==> src/rtl/tcd_pkg.sv <==
// Shared types and constants for the TCD transfer engine.
// TCD_CHECKSUM_EN adds the CSUM state used for the trailing XOR flit.
package tcd_pkg;

  localparam int ADDR_W_DEF = 32;
  localparam int DATA_W_DEF = 32;
  localparam int NB_W_DEF   = 16;
  localparam int WORD_BYTES = 4;

`ifdef TCD_CHECKSUM_EN
  typedef enum logic [2:0] {
    ST_IDLE  = 3'd0,
    ST_FETCH = 3'd1,
    ST_WAIT  = 3'd2,
    ST_SEND  = 3'd3,
    ST_DONE  = 3'd4,
    ST_CSUM  = 3'd5
  } tcd_state_e;
`else
  typedef enum logic [2:0] {
    ST_IDLE  = 3'd0,
    ST_FETCH = 3'd1,
    ST_WAIT  = 3'd2,
    ST_SEND  = 3'd3,
    ST_DONE  = 3'd4
  } tcd_state_e;
`endif

endpackage

==> src/rtl/tcd_engine.sv <==
// Word-at-a-time memory-to-flit transfer engine driven by an MMIO request/ack pair.
// Define TCD_CHECKSUM_EN to append an XOR checksum flit after the payload.
module tcd_engine
  import tcd_pkg::*;
#(
  parameter int ADDR_W = ADDR_W_DEF,
  parameter int DATA_W = DATA_W_DEF,
  parameter int NB_W   = NB_W_DEF
) (
  input  logic              clock,
  input  logic              reset,
  input  logic [ADDR_W-1:0] addr_in,
  input  logic [NB_W-1:0]   nbytes_in,
  input  logic              req_in,
  input  logic              ack_in,
  output logic              busy_out,
  output logic              done_out,
  output logic              mem_en_out,
  output logic [ADDR_W-1:0] mem_addr_out,
  input  logic [DATA_W-1:0] mem_data_in,
  output logic              flit_valid_out,
  output logic [DATA_W-1:0] flit_data_out,
  output logic              flit_last_out,
  input  logic              flit_ready_in
);

  localparam int WORDS_W = NB_W - 1;

  tcd_state_e        state_q, state_d;
  logic [ADDR_W-1:0] addr_q;
  logic [WORDS_W-1:0] words_q;
  logic [DATA_W-1:0] flit_q;
  logic [NB_W:0]     nb_round;
  logic [WORDS_W-1:0] req_words;
  logic              send_fire;
  logic              last_word;
`ifdef TCD_CHECKSUM_EN
  logic [DATA_W-1:0] csum_q;
`endif

  // Round the byte count up to whole words; partial trailing words go out unmasked.
  assign nb_round  = {1'b0, nbytes_in} + (NB_W+1)'(WORD_BYTES - 1);
  assign req_words = WORDS_W'(nb_round >> 2);
  assign last_word = (words_q == WORDS_W'(1));

  // Flit handshake: a flit transfers on a rising edge where flit_valid_out and
  // flit_ready_in are both 1; valid, data and last hold steady until then.
  assign send_fire = (state_q == ST_SEND) && flit_ready_in;

  always_comb begin
    state_d = state_q;
    unique case (state_q)
      ST_IDLE:  if (req_in) state_d = (nbytes_in == '0) ? ST_DONE : ST_FETCH;
      ST_FETCH: state_d = ST_WAIT;
      ST_WAIT:  state_d = ST_SEND;
      ST_SEND: begin
        if (flit_ready_in) begin
          if (!last_word) begin
            state_d = ST_FETCH;
          end else begin
`ifdef TCD_CHECKSUM_EN
            state_d = ST_CSUM;
`else
            state_d = ST_DONE;
`endif
          end
        end
      end
`ifdef TCD_CHECKSUM_EN
      ST_CSUM:  if (flit_ready_in) state_d = ST_DONE;
`endif
      ST_DONE:  if (ack_in) state_d = ST_IDLE;
      default:  state_d = ST_IDLE;
    endcase
  end

  always_ff @(posedge clock) begin
    if (reset) begin
      state_q <= ST_IDLE;
      addr_q  <= '0;
      words_q <= '0;
      flit_q  <= '0;
`ifdef TCD_CHECKSUM_EN
      csum_q  <= '0;
`endif
    end else begin
      state_q <= state_d;
      if (state_q == ST_IDLE && req_in) begin
        addr_q  <= addr_in & ~ADDR_W'(WORD_BYTES - 1);
        words_q <= req_words;
`ifdef TCD_CHECKSUM_EN
        csum_q  <= '0;
`endif
      end
      if (state_q == ST_WAIT) begin
        flit_q <= mem_data_in;
      end
      if (send_fire) begin
        words_q <= words_q - WORDS_W'(1);
        addr_q  <= addr_q + ADDR_W'(WORD_BYTES);
`ifdef TCD_CHECKSUM_EN
        csum_q  <= csum_q ^ flit_q;
        // The checksum flit reuses the flit register so the output path stays single-sourced.
        if (last_word) flit_q <= csum_q ^ flit_q;
`endif
      end
    end
  end

  always_comb begin
    busy_out       = (state_q != ST_IDLE) && (state_q != ST_DONE);
    done_out       = (state_q == ST_DONE);
    mem_en_out     = (state_q == ST_FETCH);
    mem_addr_out   = addr_q;
    flit_data_out  = flit_q;
`ifdef TCD_CHECKSUM_EN
    flit_valid_out = (state_q == ST_SEND) || (state_q == ST_CSUM);
    flit_last_out  = (state_q == ST_CSUM);
`else
    flit_valid_out = (state_q == ST_SEND);
    flit_last_out  = (state_q == ST_SEND) && last_word;
`endif
  end

endmodule

==> config.mk <==
export PLATFORM = ihp-sg13g2
export DESIGN_NAME = tcd_engine
export DESIGN_NICKNAME = d
export VERILOG_FILES = /design/src/rtl/tcd_pkg.sv /design/src/rtl/tcd_engine.sv
export SDC_FILE = /design/constraint.sdc
export NUM_CORES = 1
export LEC_CHECK = 0
export ABC_AREA = 1
export BUFFER_PORTS_ARGS = -buffer_cell sg13g2_buf_4
export CAP_MARGIN = 20
export CORE_MARGIN = 22
export CORE_UTILIZATION = 54
export DETAILED_ROUTE_END_ITERATION = 6
export GPL_ROUTABILITY_DRIVEN = 0
export PLACE_DENSITY = 0.95
export RECOVER_POWER = 100
export SYNTH_ARGS = -nofsm -noshare
export SYNTH_HDL_FRONTEND = slang
export SYNTH_SLANG_ARGS = --single-unit
export TNS_END_PERCENT = 50
==> constraint.sdc <==
create_clock -name clock -period 4.1 [get_ports clock]
set_clock_uncertainty 0.15 [all_clocks]
set_input_delay 0.82 -clock clock [delete_from_list [all_inputs] [get_ports clock]]
set_output_delay 0.82 -clock clock [all_outputs]
set_load 0.01 [all_outputs]
# == Word-level counts from Yosys, hierarchy flattened ==
# Cells that the tools add are included.
# word_totals
ff_bits,82
in_bits,85
elab_cells,35
# op_classes
muxes,10
addsub,3
n_eq_ne,9
reduce_logical,9
# ops
operator,count
$mux W32,2
$add A32 B3 Y32 const B,1
$mux W15,2
$add A16 B2 Y17 const B,1
$logic_not A16 Y1,1
$eq A15 B1 Y1 const B,1
$mux W3,5
$pmux W3 S5,1
$sub A15 B1 Y15 const B,1
$eq A3 B2 Y1 const B,2
$logic_and A1 B1 Y1,4
$ne A2 B2 Y1 const B,2
$eq A3 B1 Y1 const B,1
$eq A3 B3 Y1 const B,1
$logic_not A3 Y1,1
$ne A3 B3 Y1 const B,1
$reduce_and A3 Y1,1
$reduce_bool A3 Y1,1
$ne A2 B1 Y1 const B,1
$reduce_bool A2 Y1,1

# == Logic depth before layout (Yosys ltp) ==
# Gate-level depths: netlist of run 1.
# depth
depth_word,4
ltp_mapped,22

# == Worst setup path before layout of run 1 ==
# Ideal clock, no wire load.
# synth_timing
kind,in2reg
startpoint,input port nbytes_in[1]
endpoint,register words_q[13]
path_buffers,0
path_slack_ns,1.529
path_stages,22
setup_time_ns,0.124
required_time_ns,3.826
arrival_ns,2.298
path_cell_list,nor2_1 -> nor2_1 -> nand2_1 -> nor2_1 -> inv_1 -> nor3_1 -> inv_1 -> nor2_1 -> nand3_1 -> nor2b_1 -> inv_1 -> nor2_1 -> inv_1 -> nor2_1 -> inv_1 -> nor2_1 -> inv_1 -> nor2_1 -> inv_1 -> nor3_1 -> nor3_1 -> a21oi_1
# synth_via
elab_chain_len,3
# synth_lines
item,line,source
start: declaration,tcd_engine.sv:13,"input logic [NB_W-1:0] nbytes_in,"
$add A16 B2 Y17,tcd_engine.sv:42,"assign nb_round = {1'b0, nbytes_in} + (NB_W+1)'(WORD_BYTES - 1);"
$mux W15,tcd_engine.sv:88,if (state_q == ST_IDLE && req_in) begin
$mux W15,tcd_engine.sv:98,if (send_fire) begin
end signal: assignment,tcd_engine.sv:90,words_q <= req_words;
end signal: assignment,tcd_engine.sv:99,words_q <= words_q - WORDS_W'(1);
end: declaration,tcd_engine.sv:31,logic [WORDS_W-1:0] words_q;
# No other way between the ends. The select of a mux whose other input is x is not followed.
# A chain may end at the register's enable or synchronous reset.

# == Final worst setup path of run 1 ==
# layout_timing
startpoint,"register addr_q[2], in the netlist mem_addr_out[2]"
endpoint,"register addr_q[30], in the netlist mem_addr_out[30]"
# layout_via
elab_chain_len,2
# layout_lines
item,line,source
start: declaration,tcd_engine.sv:30,logic [ADDR_W-1:0] addr_q;
start signal: assignment,tcd_engine.sv:89,addr_q <= addr_in & ~ADDR_W'(WORD_BYTES - 1);
start signal: assignment,tcd_engine.sv:100,addr_q <= addr_q + ADDR_W'(WORD_BYTES);
$add A32 B3 Y32,tcd_engine.sv:100,
$mux W32,tcd_engine.sv:98,
# No other way between the ends.

==> results_tabular.tex, run 1 <==
\begin{tabular}{lr}
\hline
Metric & Value \\
\hline
\multicolumn{2}{l}{\textbf{GRT}} \\
\quad Number of antenna violations at the first check in global routing & 0 \\
\quad Global Route Usage Sum & under 10\% \\
\quad Number of global-route vias before repair & between 4000 and 5000 \\
\quad Total global routing overflow & 0 \\
\quad Largest net degree at the start of global routing & 17 \\
\quad Global-route wire length before repair & between 30 and 40 mm \\
\multicolumn{2}{l}{\textbf{STA}} \\
\quad \# setup viols final & 0 \\
\quad Transition time at the pin with the least slew margin & between 0.3 and 0.4 ns \\
\quad Period Utilization, post-route & between 70 and 80\% \\
\quad Sum of negative setup slack & 0 ns \\
\quad Number of endpoints with negative hold slack in the final report & 0 \\
\quad Time the worst path needs with I/O delays and setup & roughly 3.2 ns \\
\quad Unrepaired setup endpoints after global routing & no \\
\quad Slew headroom & 85.5\% \\
\quad Max-fanout violation count & 1 \\
\quad Final Max Tran Viols & 0 \\
\quad Maximum frequency from static timing analysis & between 300 and 400 MHz \\
\multicolumn{2}{l}{\textbf{CTS}} \\
\quad Clock buffer depth & 2 \\
\quad Count of cells resized by post-cts repair & 0 \\
\quad Total of hold buffers inserted after clock tree synthesis & 0 \\
\quad Register clock-pin slew on the reported worst setup and hold paths & roughly 0.030 ns \\
\quad Clk Tree Root Cell & sg13g2\_buf\_4 \\
\quad Number of buffers created by CTS & 17 \\
\quad Clock H-tree levels & 4 \\
\quad Clock tree from TritonCTS & built \\
\quad Clock net sink count & 80 \\
\quad Clock insertion delay at the later pin of the skew report & between 0.3 and 0.4 ns \\
\quad Post-CTS setup buffer count & 0 \\
\multicolumn{2}{l}{\textbf{Die}} \\
\quad Taps Inserted & 0 \\
\quad Count of boundary I/O pins & 154 \\
\quad \# rows & 32 \\
\quad Core Footprint & around 0.015 mm² \\
\quad Full die area & 0.0278 mm² \\
\quad Die height & between 150 and 200 µm \\
\quad Initial standard-cell utilization of the core & roughly 55\% \\
\quad Die boundary width & around 170 µm \\
\multicolumn{2}{l}{\textbf{Critical path}} \\
\quad Data required time at the worst endpoint & approximately 4.2 ns \\
\quad Endpoint kind of the worst setup timing path & register \\
\quad Crit-path max cell delay & 0.34 ns \\
\quad Category of the critical setup timing path & reg2reg \\
\quad Ordered cell list for the critical path & nand2\_2, nor3\_1, nand4\_1, nor3\_1, nand4\_1, nor3\_1, nand4\_1, nor3\_1, nand4\_1, nor3\_2, inv\_1, nand2b\_1, nand3\_1, a21oi\_1 \\
\quad Maximum fanout encountered on the critical timing path & 4 \\
\quad Critical path startpoint category & register \\
\quad Master of the slowest instance on the critical path & sg13g2\_nand4\_1 \\
\quad Arrival time at the worst endpoint & $\sim$3.3 ns \\
\multicolumn{2}{l}{\textbf{Final layout}} \\
\quad Growth of design area from synthesis to finish & 34.9\% \\
\quad Number of diodes added for antenna fixing & 0 \\
\quad Number of nets in the layout & a little over 900 \\
\quad Utilization after layout & between 70 and 80\% \\
\quad Ratio of cells with drive above 1 in the final layout & between 10\% and 20\% \\
\quad Filler Cells Inserted & between 600 and 700 \\
\multicolumn{2}{l}{\textbf{Synthesis}} \\
\quad Synthesized area & 0.00812 mm² \\
\quad Number of distinct library cells after synthesis & 25 \\
\quad Flip-flop and latch count after synthesis & 80 \\
\quad Yosys warnings & 1 \\
\quad Post-synthesis mux area share & 0\% \\
\quad Area fraction in compound gates after synthesis & between 20\% and 30\% \\
\quad Area share of and/or/nand/nor cells after synthesis & 19.4\% \\
\quad Gate count of the mapped netlist & about 590 \\
\quad Dominant combinational cell family by area after synthesis & compound AO/OA/AOI/OAI gates \\
\quad Leading area contributor after synthesis & sg13g2\_dfrbpq\_1 \\
\quad Largest cells by area after synthesis & sg13g2\_dfrbpq\_1 (48\%), sg13g2\_a21oi\_1 (9.7\%), sg13g2\_inv\_1 (6.9\%), sg13g2\_o21ai\_1 (6.1\%), sg13g2\_nor2\_1 (4.7\%) \\
\quad Fraction of the yosys area taken by sequential cells & between 40\% and 50\% \\
\quad Yosys top cell area share & about 48\% \\
\quad Share of the synthesized netlist area taken by xor and xnor gates & under 10\% \\
\quad Synthesized area per cell & roughly 14 µm² \\
\multicolumn{2}{l}{\textbf{Power and ir drop}} \\
\quad Leakage power of the design & around 310 nW \\
\quad Power per unit of standard cell area & 255 mW/mm² \\
\quad Peak supply drop & between 0.004 and 0.005 V \\
\multicolumn{2}{l}{\textbf{Placed design}} \\
\quad Port Buffer Count & approximately 150 \\
\quad Post-detailed-placement half-perimeter wirelength & about 17 mm \\
\multicolumn{2}{l}{\textbf{Outcome}} \\
\quad Result of the run & finished, violations left \\
\quad Violated checks & fanout limit \\
\multicolumn{2}{l}{\textbf{Worst hold path}} \\
\quad Type of the worst min-delay path & reg2reg \\
\multicolumn{2}{l}{\textbf{Route}} \\
\quad Initial DRC Count & about 270 \\
\quad Vias per std cell & 5.66 \\
\quad Number of vias in the routed layout & between 4000 and 5000 \\
\quad Antenna Nets Post-Route & 0 \\
\quad Number of search-and-repair iterations in the first detailed-routing pass & 4 \\
\quad Final WL & approximately 20 mm \\
\quad Average wire per standard cell & roughly 24 µm \\
\quad DRC violations left & 0 \\
\multicolumn{2}{l}{\textbf{Run}} \\
\quad Max-cap violations & 0 \\
\hline
\end{tabular}
[layer usage]
metal	GRT usage, %	up-vias	routed length [µm]
Metal5	0	-	0
Metal4	0.292	0	1150
Metal3	14.8	196	8770
Metal2	25.9	2121	10600
Metal1	-	2434	-
[flip-flops by register name (all words and copies together), names as in the netlist]
register and cells:
mem_addr_out 30, words_q 15, state_q 3, flit_data_out 32
[critical path, delay by kind of cell (launching register included)]
family	cells	cell delay, ns
AO/OA/AOI/OAI	1	0.09
buffers and inverters	1	0.08
flip-flops	1	0.22
AND/OR/NAND/NOR	12	2.54
[placed cells by master, fill, tap and decap left out, drive strengths merged]
cell type / netlist / routed
buf: 32 / 180
a21o: 1 / 1
nor3: 17 / 17
nand2b: 15 / 15
o21ai: 55 / 55
a21oi: 88 / 88
a22oi: 24 / 24
xnor2: 9 / 9
tielo: 1 / 2
dlygate4sd2: 0 / 26
dfrbpq: 80 / 80
nor2: 52 / 52
nor4: 5 / 5
nand3: 32 / 32
inv: 103 / 103
nand2: 47 / 47
nor2b: 4 / 4
tiehi: 1 / 80
nand4: 8 / 8
a221oi: 7 / 7
nand3b: 4 / 4
[kinds of logic (layout without fill, tap and decap cells)]
group           after synthesis  in the layout
buf+inv                     135            309
other cells                   2             82
xor+xnor                      9              9
compound gates              175            175
flops                        80             80
simple gates                184            184
[Yosys cell counts (all sizes together)]
| cell type | count |
|---|---|
| a22oi | 24 |
| dfrbpq | 80 |
| xnor2 | 9 |
| a221oi | 7 |
| nor2 | 52 |
| a21o | 1 |
| nand4 | 8 |
| nor2b | 4 |
| tielo | 1 |
| nand3 | 32 |
| inv | 103 |
| tiehi | 1 |
| buf | 32 |
| o21ai | 55 |
| nand3b | 4 |
| a21oi | 88 |
| nand2b | 15 |
| nand2 | 47 |
| nor4 | 5 |
| nor3 | 17 |
[report_power, final]
| part | internal, mW | switching, mW |
|---|---|---|
| clock | 0.294 | 0.199 |
| sequential | 1.38 | 0.103 |
| combinational | 0.319 | 0.498 |
[final timing paths]
kind / start / to / slack [ns] / cells past startpoint
max: mem_addr_out[2]$_SDFFE_PP0P_ / mem_addr_out[30]$_SDFFE_PP0P_ / 0.90 / 14
min: flit_data_out[11]$_SDFFE_PP0P_ / flit_data_out[11]$_SDFFE_PP0P_ / 0.13 / 2
max reg2reg: mem_addr_out[2]$_SDFFE_PP0P_ / mem_addr_out[30]$_SDFFE_PP0P_ / 0.90 / 14
min reg2reg: flit_data_out[11]$_SDFFE_PP0P_ / flit_data_out[11]$_SDFFE_PP0P_ / 0.13 / 2
[final cells by class]
cell class	instances	area [µm²]	share of cell area, %
inverter	103	561	5.12
clock buffer	17	392	3.58
sequential	80	3920	35.8
timing repair buffer	189	2130	19.4
tie	82	595	5.44
multi-input combinational	368	3350	30.6
[through the flow]
step	hold slack [ns]	setup slack [ns]	area [µm²]	power (mW)	cells
global route	0.143	0.523	10900	2.94	839
CTS	0.141	1.31	11300	2.91	839
finish	0.132	0.902	10900	2.80	839
detailed placement	0.131	1.10	10900	2.41	822
floorplan	0.141	1.53	8700	1.96	665
global placement	0.127	1.29	10900	2.36	822
Note: power is estimated with default switching activity, not from simulation.
==> inputs of run 2 (changes only) <==
- CORE_UTILIZATION: 54 -> 53
- PLACE_DENSITY: 0.95 -> 0.94
- clock period: 4.1 -> 3 ns (I/O delays scaled with it)
==> run 2 against run 1 <==
  * The run still ends with fanout limit unresolved
  * Cell count grew 0.24%
  * Critical path depth is the same
  * Design area grew 0.40%
  * Worst hold slack gained 0.0012 ns
  * Fmax grew 17%
  * Utilization shrank 0.28 points
  * Clock-buffer cell count is the same
  * Clock power grew 36%
  * Critical path type unchanged
  * Largest cell class unchanged
  * Highest routed layer unchanged
==> results_tabular.tex, run 2 (synthesis results as in run 1) <==
\begin{tabular}{lr}
\hline
Metric & Value \\
\hline
\multicolumn{2}{l}{\textbf{Placed design}} \\
\quad Post-detailed-placement half-perimeter wirelength & 16.9 mm (-0.57\%) \\
\quad Port Buffer Count & 149 (unchanged) \\
\quad Place WS & 0.236 ns (-0.866 ns) \\
\quad Area of placed instances & 0.0109 mm² (+0.13\%) \\
\multicolumn{2}{l}{\textbf{Route}} \\
\quad DRC violations left & 0 (unchanged) \\
\quad Average wire per standard cell & 23.9 µm (-2.3\%) \\
\quad Top layer reached by signal wires & Metal4 \\
\quad Number of search-and-repair iterations in the first detailed-routing pass & 4 (unchanged) \\
\quad Wire length on Metal2 & 10.2 mm (-3.6\%) \\
\quad Number of vias in the routed layout & 4697 (-1.1\%) \\
\quad Wire length on Metal3 & 8.99 mm (+2.5\%) \\
\quad Vias per std cell & 5.59 (-1.4\%) \\
\quad Routed Metal4 length & 896 µm (-22\%) \\
\quad Antenna Nets Post-Route & 0 (unchanged) \\
\quad Initial DRC Count & 307 (+15\%) \\
\quad Final WL & 20.1 mm (-2.0\%) \\
\multicolumn{2}{l}{\textbf{Worst hold path}} \\
\quad Min-Delay Startpoint & flit\_data\_out[24]\$\_SDFFE\_PP0P\_ \\
\quad Type of the worst min-delay path & reg2reg \\
\multicolumn{2}{l}{\textbf{Final layout}} \\
\quad Sequential cell area & 0.00392 mm² (unchanged) \\
\quad Most common cell after layout, fill and taps aside & sg13g2\_inv\_1 \\
\quad Filler Cells Inserted & 673 (+0.75\%) \\
\quad Growth of design area from synthesis to finish & 35.4\% \\
\quad Number of nets in the layout & 928 (+0.22\%) \\
\quad Max FFs per register & 32 (unchanged) \\
\quad Most frequent cells in the layout & sg13g2\_inv\_1 (103), sg13g2\_a21oi\_1 (87), sg13g2\_buf\_1 (87) \\
\quad Number of diodes added for antenna fixing & 0 (unchanged) \\
\quad Ratio of cells with drive above 1 in the final layout & 12.4\% (+0.57 points) \\
\quad Utilization after layout & 73.6\% (-0.28 points) \\
\quad Cell area after layout & 0.0110 mm² (+0.40\%) \\
\quad Multi-input logic area & 0.00338 mm² (+0.87\%) \\
\multicolumn{2}{l}{\textbf{GRT}} \\
\quad Global-route wire length before repair & 31.4 mm (-0.16\%) \\
\quad Number of global-route vias before repair & 4622 (-1.4\%) \\
\quad Total global routing overflow & 0 (unchanged) \\
\quad Global Route Usage Sum & 9.71\% (-0.20 points) \\
\quad Largest net degree at the start of global routing & 17 (unchanged) \\
\quad Number of antenna violations at the first check in global routing & 0 (unchanged) \\
\multicolumn{2}{l}{\textbf{CTS}} \\
\quad Clk Tree Root Cell & sg13g2\_buf\_4 \\
\quad Register clock-pin slew on the reported worst setup and hold paths & 0.03 ns (about the same) \\
\quad Clock net sink count & 80 (unchanged) \\
\quad Count of cells resized by post-cts repair & 0 (unchanged) \\
\quad Clock buffer depth & 2 (unchanged) \\
\quad Clock H-tree levels & 4 (unchanged) \\
\quad Clock tree from TritonCTS & built \\
\quad Post-CTS setup buffer count & 0 (unchanged) \\
\quad Total of hold buffers inserted after clock tree synthesis & 0 (unchanged) \\
\quad Number of buffers created by CTS & 17 (unchanged) \\
\quad Clock insertion delay at the later pin of the skew report & 0.33 ns (about the same) \\
\multicolumn{2}{l}{\textbf{Critical path}} \\
\quad Buffers plus inverters on the worst setup path & 1 (unchanged) \\
\quad Critical path startpoint category & register \\
\quad Crit-path max cell delay & 0.30 ns (-0.04 ns) \\
\quad Launch point of the worst path & mem\_addr\_out[3]\$\_SDFFE\_PP0P\_ \\
\quad Maximum fanout encountered on the critical timing path & 4 (unchanged) \\
\quad CP dominant cell by count & sg13g2\_nor3\_2 \\
\quad Endpoint kind of the worst setup timing path & register \\
\quad Category of the critical setup timing path & reg2reg \\
\quad Arrival time at the worst endpoint & 2.78 ns (-0.47 ns) \\
\quad Master of the slowest instance on the critical path & sg13g2\_nand4\_1 \\
\quad Data required time at the worst endpoint & 3.05 ns (-1.10 ns) \\
\quad Cell type group with the largest total delay on the critical path & simple AND/OR/NAND/NOR gates \\
\quad Ordered cell list for the critical path & nand2\_2, nor3\_2, nand4\_1, nor3\_2, nand4\_1, nor3\_2, nand4\_1, nor3\_2, nand4\_1, nor3\_2, inv\_1, nand2b\_1, nand3\_1, a21oi\_1 \\
\quad RR Startpoint & mem\_addr\_out[3]\$\_SDFFE\_PP0P\_ \\
\multicolumn{2}{l}{\textbf{Outcome}} \\
\quad Result of the run & finished, violations left \\
\quad Violated checks & fanout limit \\
\multicolumn{2}{l}{\textbf{Die}} \\
\quad \# rows & 32 (unchanged) \\
\quad Die height & 168 µm (+0.69\%) \\
\quad Die boundary width & 168 µm (+0.69\%) \\
\quad Core Footprint & 0.0149 mm² (+0.78\%) \\
\quad Taps Inserted & 0 (unchanged) \\
\quad Full die area & 0.0281 mm² (+1.4\%) \\
\quad Initial standard-cell utilization of the core & 54.4\% (-0.43 points) \\
\quad Count of boundary I/O pins & 154 (unchanged) \\
\multicolumn{2}{l}{\textbf{STA}} \\
\quad Period Utilization, post-route & 91.1\% (+13 points) \\
\quad Slew headroom & 87.9\% (+2.5 points) \\
\quad Final Max Tran Viols & 0 (unchanged) \\
\quad Unrepaired setup endpoints after global routing & no \\
\quad \# setup viols final & 0 (unchanged) \\
\quad Max-fanout violation count & 1 (unchanged) \\
\quad Maximum frequency from static timing analysis & 366 MHz (+17\%) \\
\quad Transition time at the pin with the least slew margin & 0.302 ns (-0.0617 ns) \\
\quad Number of endpoints with negative hold slack in the final report & 0 (unchanged) \\
\quad Time the worst path needs with I/O delays and setup & 2.73 ns (-0.465 ns) \\
\quad Sum of negative setup slack & 0 ns (unchanged) \\
\quad Worst setup margin & 0.267 ns (-0.635 ns) \\
\multicolumn{2}{l}{\textbf{Power and ir drop}} \\
\quad Internal power component & 2.73 mW (+37\%) \\
\quad Proportion of power drawn by combinational gates & 29.3\% (about the same) \\
\quad Pwr Total & 3.81 mW (+36\%) \\
\quad Power per unit of standard cell area & 347 mW/mm² (+36\%) \\
\quad Peak supply drop & 0.00608 V (+24\%) \\
\quad P\_sw & 1.08 mW (+35\%) \\
\quad Fraction of power spent switching nets & 28.3\% (-0.27 points) \\
\quad Leakage power of the design & 316 nW (+1.7\%) \\
\quad Share of power burned in registers & 53.2\% (about the same) \\
\quad Clock network fraction of design power & 17.5\% (about the same) \\
\multicolumn{2}{l}{\textbf{Run}} \\
\quad Max-cap violations & 0 (unchanged) \\
\hline
\end{tabular}
[run 2: final timing paths]
check	slack [ns]	end	depth (start not counted)
hold reg to reg	0.13	flit_data_out[24]$_SDFFE_PP0P_	2
setup reg to reg	0.27	mem_addr_out[30]$_SDFFE_PP0P_	14
setup / recovery	0.27	mem_addr_out[30]$_SDFFE_PP0P_	14
hold / removal	0.13	flit_data_out[24]$_SDFFE_PP0P_	2
[run 2: final cells by class]
class,instances,share of cell area [%]
flip-flops and latches,80,35.7
multi-input cells,368,30.8
repair buffers,191,19.5
tie cells,82,5.42
inverters,103,5.10
clock buffers,17,3.57
[run 2: power by group through the flow]
stage	clock [mW]	combinational [mW]	sequential (mW)
after floorplan	0	0.606	2.07
after global placement	0	1.18	2.04
after detailed placement	0	1.23	2.06
after CTS	0.684	1.24	2.05
after global routing	0.723	1.25	2.05
final	0.669	1.12	2.03
[run 2: stage by stage]
| step | cells | hold WS (ns) |
|---|---|---|
| after floorplan | 665 | 0.141 |
| after global placement | 824 | 0.127 |
| after detailed placement | 824 | 0.131 |
| after CTS | 841 | 0.141 |
| after global routing | 841 | 0.152 |
| final | 841 | 0.133 |
[run 2: per-layer routing]
metal   vias to the layer above  GRT usage [%]
Metal1                     2439              -
Metal2                     2090           24.7
Metal3                      168           15.0
Metal4                        0          0.305
Metal5                        -              0
[run 2: tightest hold or removal path: stages, from the launching register on]
cell and delay, ns:
sg13g2_dfrbpq_1 0.17, sg13g2_inv_1 0.03, sg13g2_a21oi_1 0.05
==> inputs of run 3 (changes only) <==
- GPL_ROUTABILITY_DRIVEN: 0 -> not set
- PLACE_DENSITY: 0.94 -> 0.86
==> run 3 against run 2 <==
  * The run still ends with fanout limit unresolved
  * Routed wire length is essentially flat
  * Sequential cell count is the same
  * Global-route usage is essentially flat
  * Largest cell class unchanged
  * Utilization grew 0.097 points
  * Clock-buffer cell count is the same
  * Via count shrank 0.32%
  * Die area is the same
  * Worst hold slack lost 0.0030 ns
  * Fmax grew 3.2%
  * Sequential power is essentially flat
  * Design area grew 0.13%
  * Clock power is essentially flat
==> results_tabular.tex, run 3 (synthesis results as in run 1) <==
\begin{tabular}{lr}
\hline
Metric & Value \\
\hline
\multicolumn{2}{l}{\textbf{STA}} \\
\quad Worst setup margin & 0.351 ns (+0.0840 ns) \\
\quad Period Utilization, post-route & 88.3\% (-2.8 points) \\
\quad \# setup viols final & 0 (unchanged) \\
\quad Slew headroom & 89.7\% (+1.7 points) \\
\quad Transition time at the pin with the least slew margin & 0.259 ns (-0.0433 ns) \\
\quad Time the worst path needs with I/O delays and setup & 2.65 ns (-0.0840 ns) \\
\quad Number of endpoints with negative hold slack in the final report & 0 (unchanged) \\
\quad Sum of negative setup slack & 0 ns (unchanged) \\
\quad Final Max Tran Viols & 0 (unchanged) \\
\quad Maximum frequency from static timing analysis & 377 MHz (+3.2\%) \\
\quad Unrepaired setup endpoints after global routing & no \\
\quad Max-fanout violation count & 1 (unchanged) \\
\multicolumn{2}{l}{\textbf{GRT}} \\
\quad Number of antenna violations at the first check in global routing & 0 (unchanged) \\
\quad Largest net degree at the start of global routing & 17 (unchanged) \\
\quad Number of global-route vias before repair & 4615 (-0.15\%) \\
\quad Total global routing overflow & 0 (unchanged) \\
\quad Global-route wire length before repair & 31.3 mm (-0.27\%) \\
\quad Global Route Usage Sum & 9.74\% (+0.021 points) \\
\multicolumn{2}{l}{\textbf{Final layout}} \\
\quad Utilization after layout & 73.7\% (+0.097 points) \\
\quad Most frequent cells in the layout & sg13g2\_inv\_1 (103), sg13g2\_buf\_1 (88), sg13g2\_a21oi\_1 (87) \\
\quad Most common cell after layout, fill and taps aside & sg13g2\_inv\_1 \\
\quad Number of diodes added for antenna fixing & 0 (unchanged) \\
\quad Cell Count, Final, Fillers Out & 843 (+0.24\%) \\
\quad Filler Cells Inserted & 725 (+7.7\%) \\
\quad Growth of design area from synthesis to finish & 35.6\% \\
\quad Max FFs per register & 32 (unchanged) \\
\quad Ratio of cells with drive above 1 in the final layout & 12.2\% (-0.15 points) \\
\quad Number of nets in the layout & 930 (+0.22\%) \\
\multicolumn{2}{l}{\textbf{Route}} \\
\quad Wire length on Metal3 & 8.82 mm (-1.9\%) \\
\quad Routed Metal4 length & 706 µm (-21\%) \\
\quad Vias per std cell & 5.55 (-0.56\%) \\
\quad Average wire per standard cell & 23.8 µm (-0.15\%) \\
\quad DRC violations left & 0 (unchanged) \\
\quad Antenna Nets Post-Route & 0 (unchanged) \\
\quad Wire length on Metal2 & 10.5 mm (+3.3\%) \\
\quad Initial DRC Count & 249 (-19\%) \\
\quad Number of vias in the routed layout & 4682 (-0.32\%) \\
\quad Number of search-and-repair iterations in the first detailed-routing pass & 4 (unchanged) \\
\quad Final WL & 20.1 mm (about the same) \\
\multicolumn{2}{l}{\textbf{Power and ir drop}} \\
\quad Peak supply drop & 0.00824 V (+35\%) \\
\quad Clock network fraction of design power & 17.5\% (about the same) \\
\quad Leakage power of the design & 306 nW (-3.2\%) \\
\quad Fraction of power spent switching nets & 28.3\% (about the same) \\
\quad Proportion of power drawn by combinational gates & 29.1\% (-0.2 points) \\
\quad Pwr Total & 3.81 mW (about the same) \\
\quad P\_sw & 1.08 mW (about the same) \\
\quad Power per unit of standard cell area & 346 mW/mm² (-0.19\%) \\
\quad Share of power burned in registers & 53.3\% (about the same) \\
\quad Internal power component & 2.73 mW (about the same) \\
\multicolumn{2}{l}{\textbf{Placed design}} \\
\quad Post-placement cell count & 826 (+0.24\%) \\
\quad Place WS & 0.251 ns (+0.0147 ns) \\
\quad Final estimated routing congestion in global placement & 0.588 \\
\quad Port Buffer Count & 149 (unchanged) \\
\quad Post-detailed-placement half-perimeter wirelength & 16.6 mm (-1.7\%) \\
\multicolumn{2}{l}{\textbf{CTS}} \\
\quad Count of cells resized by post-cts repair & 0 (unchanged) \\
\quad Register clock-pin slew on the reported worst setup and hold paths & 0.03 ns (about the same) \\
\quad Clk Tree Root Cell & sg13g2\_buf\_4 \\
\quad Clock buffer depth & 2 (unchanged) \\
\quad Post-CTS setup buffer count & 0 (unchanged) \\
\quad Number of buffers created by CTS & 17 (unchanged) \\
\quad Clock H-tree levels & 4 (unchanged) \\
\quad Total of hold buffers inserted after clock tree synthesis & 0 (unchanged) \\
\quad Clock insertion delay at the later pin of the skew report & 0.33 ns (about the same) \\
\quad Clock tree from TritonCTS & built \\
\quad Clock net sink count & 80 (unchanged) \\
\multicolumn{2}{l}{\textbf{Die}} \\
\quad Die boundary width & 168 µm (unchanged) \\
\quad Count of boundary I/O pins & 154 (unchanged) \\
\quad Initial standard-cell utilization of the core & 54.4\% (unchanged) \\
\quad Die height & 168 µm (unchanged) \\
\quad Core Footprint & 0.0149 mm² (unchanged) \\
\quad Taps Inserted & 0 (unchanged) \\
\quad \# rows & 32 (unchanged) \\
\quad Full die area & 0.0281 mm² (unchanged) \\
\multicolumn{2}{l}{\textbf{Critical path}} \\
\quad Cell depth of the worst flop-to-flop path & 14 (unchanged) \\
\quad Crit-path max cell delay & 0.26 ns (-0.04 ns) \\
\quad Ordered cell list for the critical path & nand2\_2, nor3\_2, nand4\_1, nor3\_2, nand4\_1, nor3\_1, nand4\_1, nor3\_2, nand4\_1, nor3\_2, nand3\_1, nand3\_1, nand2\_1, a21oi\_2 \\
\quad Critical path startpoint category & register \\
\quad Endpoint kind of the worst setup timing path & register \\
\quad Category of the critical setup timing path & reg2reg \\
\quad Cell type group with the largest total delay on the critical path & simple AND/OR/NAND/NOR gates \\
\quad Data required time at the worst endpoint & 3.06 ns (about the same) \\
\quad Critical path depth in cells & 14 (unchanged) \\
\quad Master of the slowest instance on the critical path & sg13g2\_nand4\_1 \\
\quad Arrival time at the worst endpoint & 2.71 ns (-0.07 ns) \\
\quad Maximum fanout encountered on the critical timing path & 4 (unchanged) \\
\quad Buffers plus inverters on the worst setup path & 0 (-1) \\
\multicolumn{2}{l}{\textbf{Worst hold path}} \\
\quad Type of the worst min-delay path & reg2reg \\
\quad Worst hold path depth & 2 (unchanged) \\
\multicolumn{2}{l}{\textbf{Outcome}} \\
\quad Violated checks & fanout limit \\
\quad Result of the run & finished, violations left \\
\multicolumn{2}{l}{\textbf{Run}} \\
\quad Max-cap violations & 0 (unchanged) \\
\hline
\end{tabular}
## run 3: cell count changes in the layout (fill, tap and decap cells not counted)
cell	before	now
sg13g2_dlygate4sd2_1	25	26
sg13g2_buf_1	87	88
sg13g2_nor3_1	12	13
sg13g2_nor3_2	5	4
## run 3: tightest hold or removal path: stages (launching register included)
cell and delay, ns:
sg13g2_dfrbpq_1 0.17, sg13g2_inv_1 0.03, sg13g2_a21oi_1 0.05
## run 3: layer usage
metal   GRT usage, %  part of all wire, %
Metal2          25.1                   52
Metal3          14.9                   44
Metal4         0.257                  3.5
Metal5             0                 0.20
## run 3: final timing paths
| kind | start | to | slack (ns) |
|---|---|---|---|
| max reg2reg | mem_addr_out[2]$_SDFFE_PP0P_ | mem_addr_out[31]$_SDFFE_PP0P_ | 0.35 |
| min reg2reg | flit_data_out[8]$_SDFFE_PP0P_ | flit_data_out[8]$_SDFFE_PP0P_ | 0.13 |
| min | flit_data_out[8]$_SDFFE_PP0P_ | flit_data_out[8]$_SDFFE_PP0P_ | 0.13 |
| max | mem_addr_out[2]$_SDFFE_PP0P_ | mem_addr_out[31]$_SDFFE_PP0P_ | 0.35 |
## run 3: cell type report
type | count | area (µm²) | share of cell area, %
Timing Repair Buffer | 193 | 2160 | 19.7
Multi-Input combinational cell | 368 | 3370 | 30.7
Clock buffer | 17 | 392 | 3.56
Sequential cell | 80 | 3920 | 35.6
Tie cell | 82 | 595 | 5.41
Inverter | 103 | 561 | 5.10
## run 3: metrics by stage
stage / hold WS [ns] / cell area (µm²)
floorplan: 0.141 / 8700
global placement: 0.128 / 10900
detailed placement: 0.130 / 10900
CTS: 0.140 / 11300
global route: 0.144 / 11000
finish: 0.130 / 11000
## run 3: power groups by stage
stage,clock network [mW],logic [mW],registers (mW)
floorplan,0,0.606,2.07
global placement,0,1.19,2.04
detailed placement,0,1.23,2.06
CTS,0.683,1.24,2.05
global route,0.720,1.24,2.06
finish,0.668,1.11,2.03
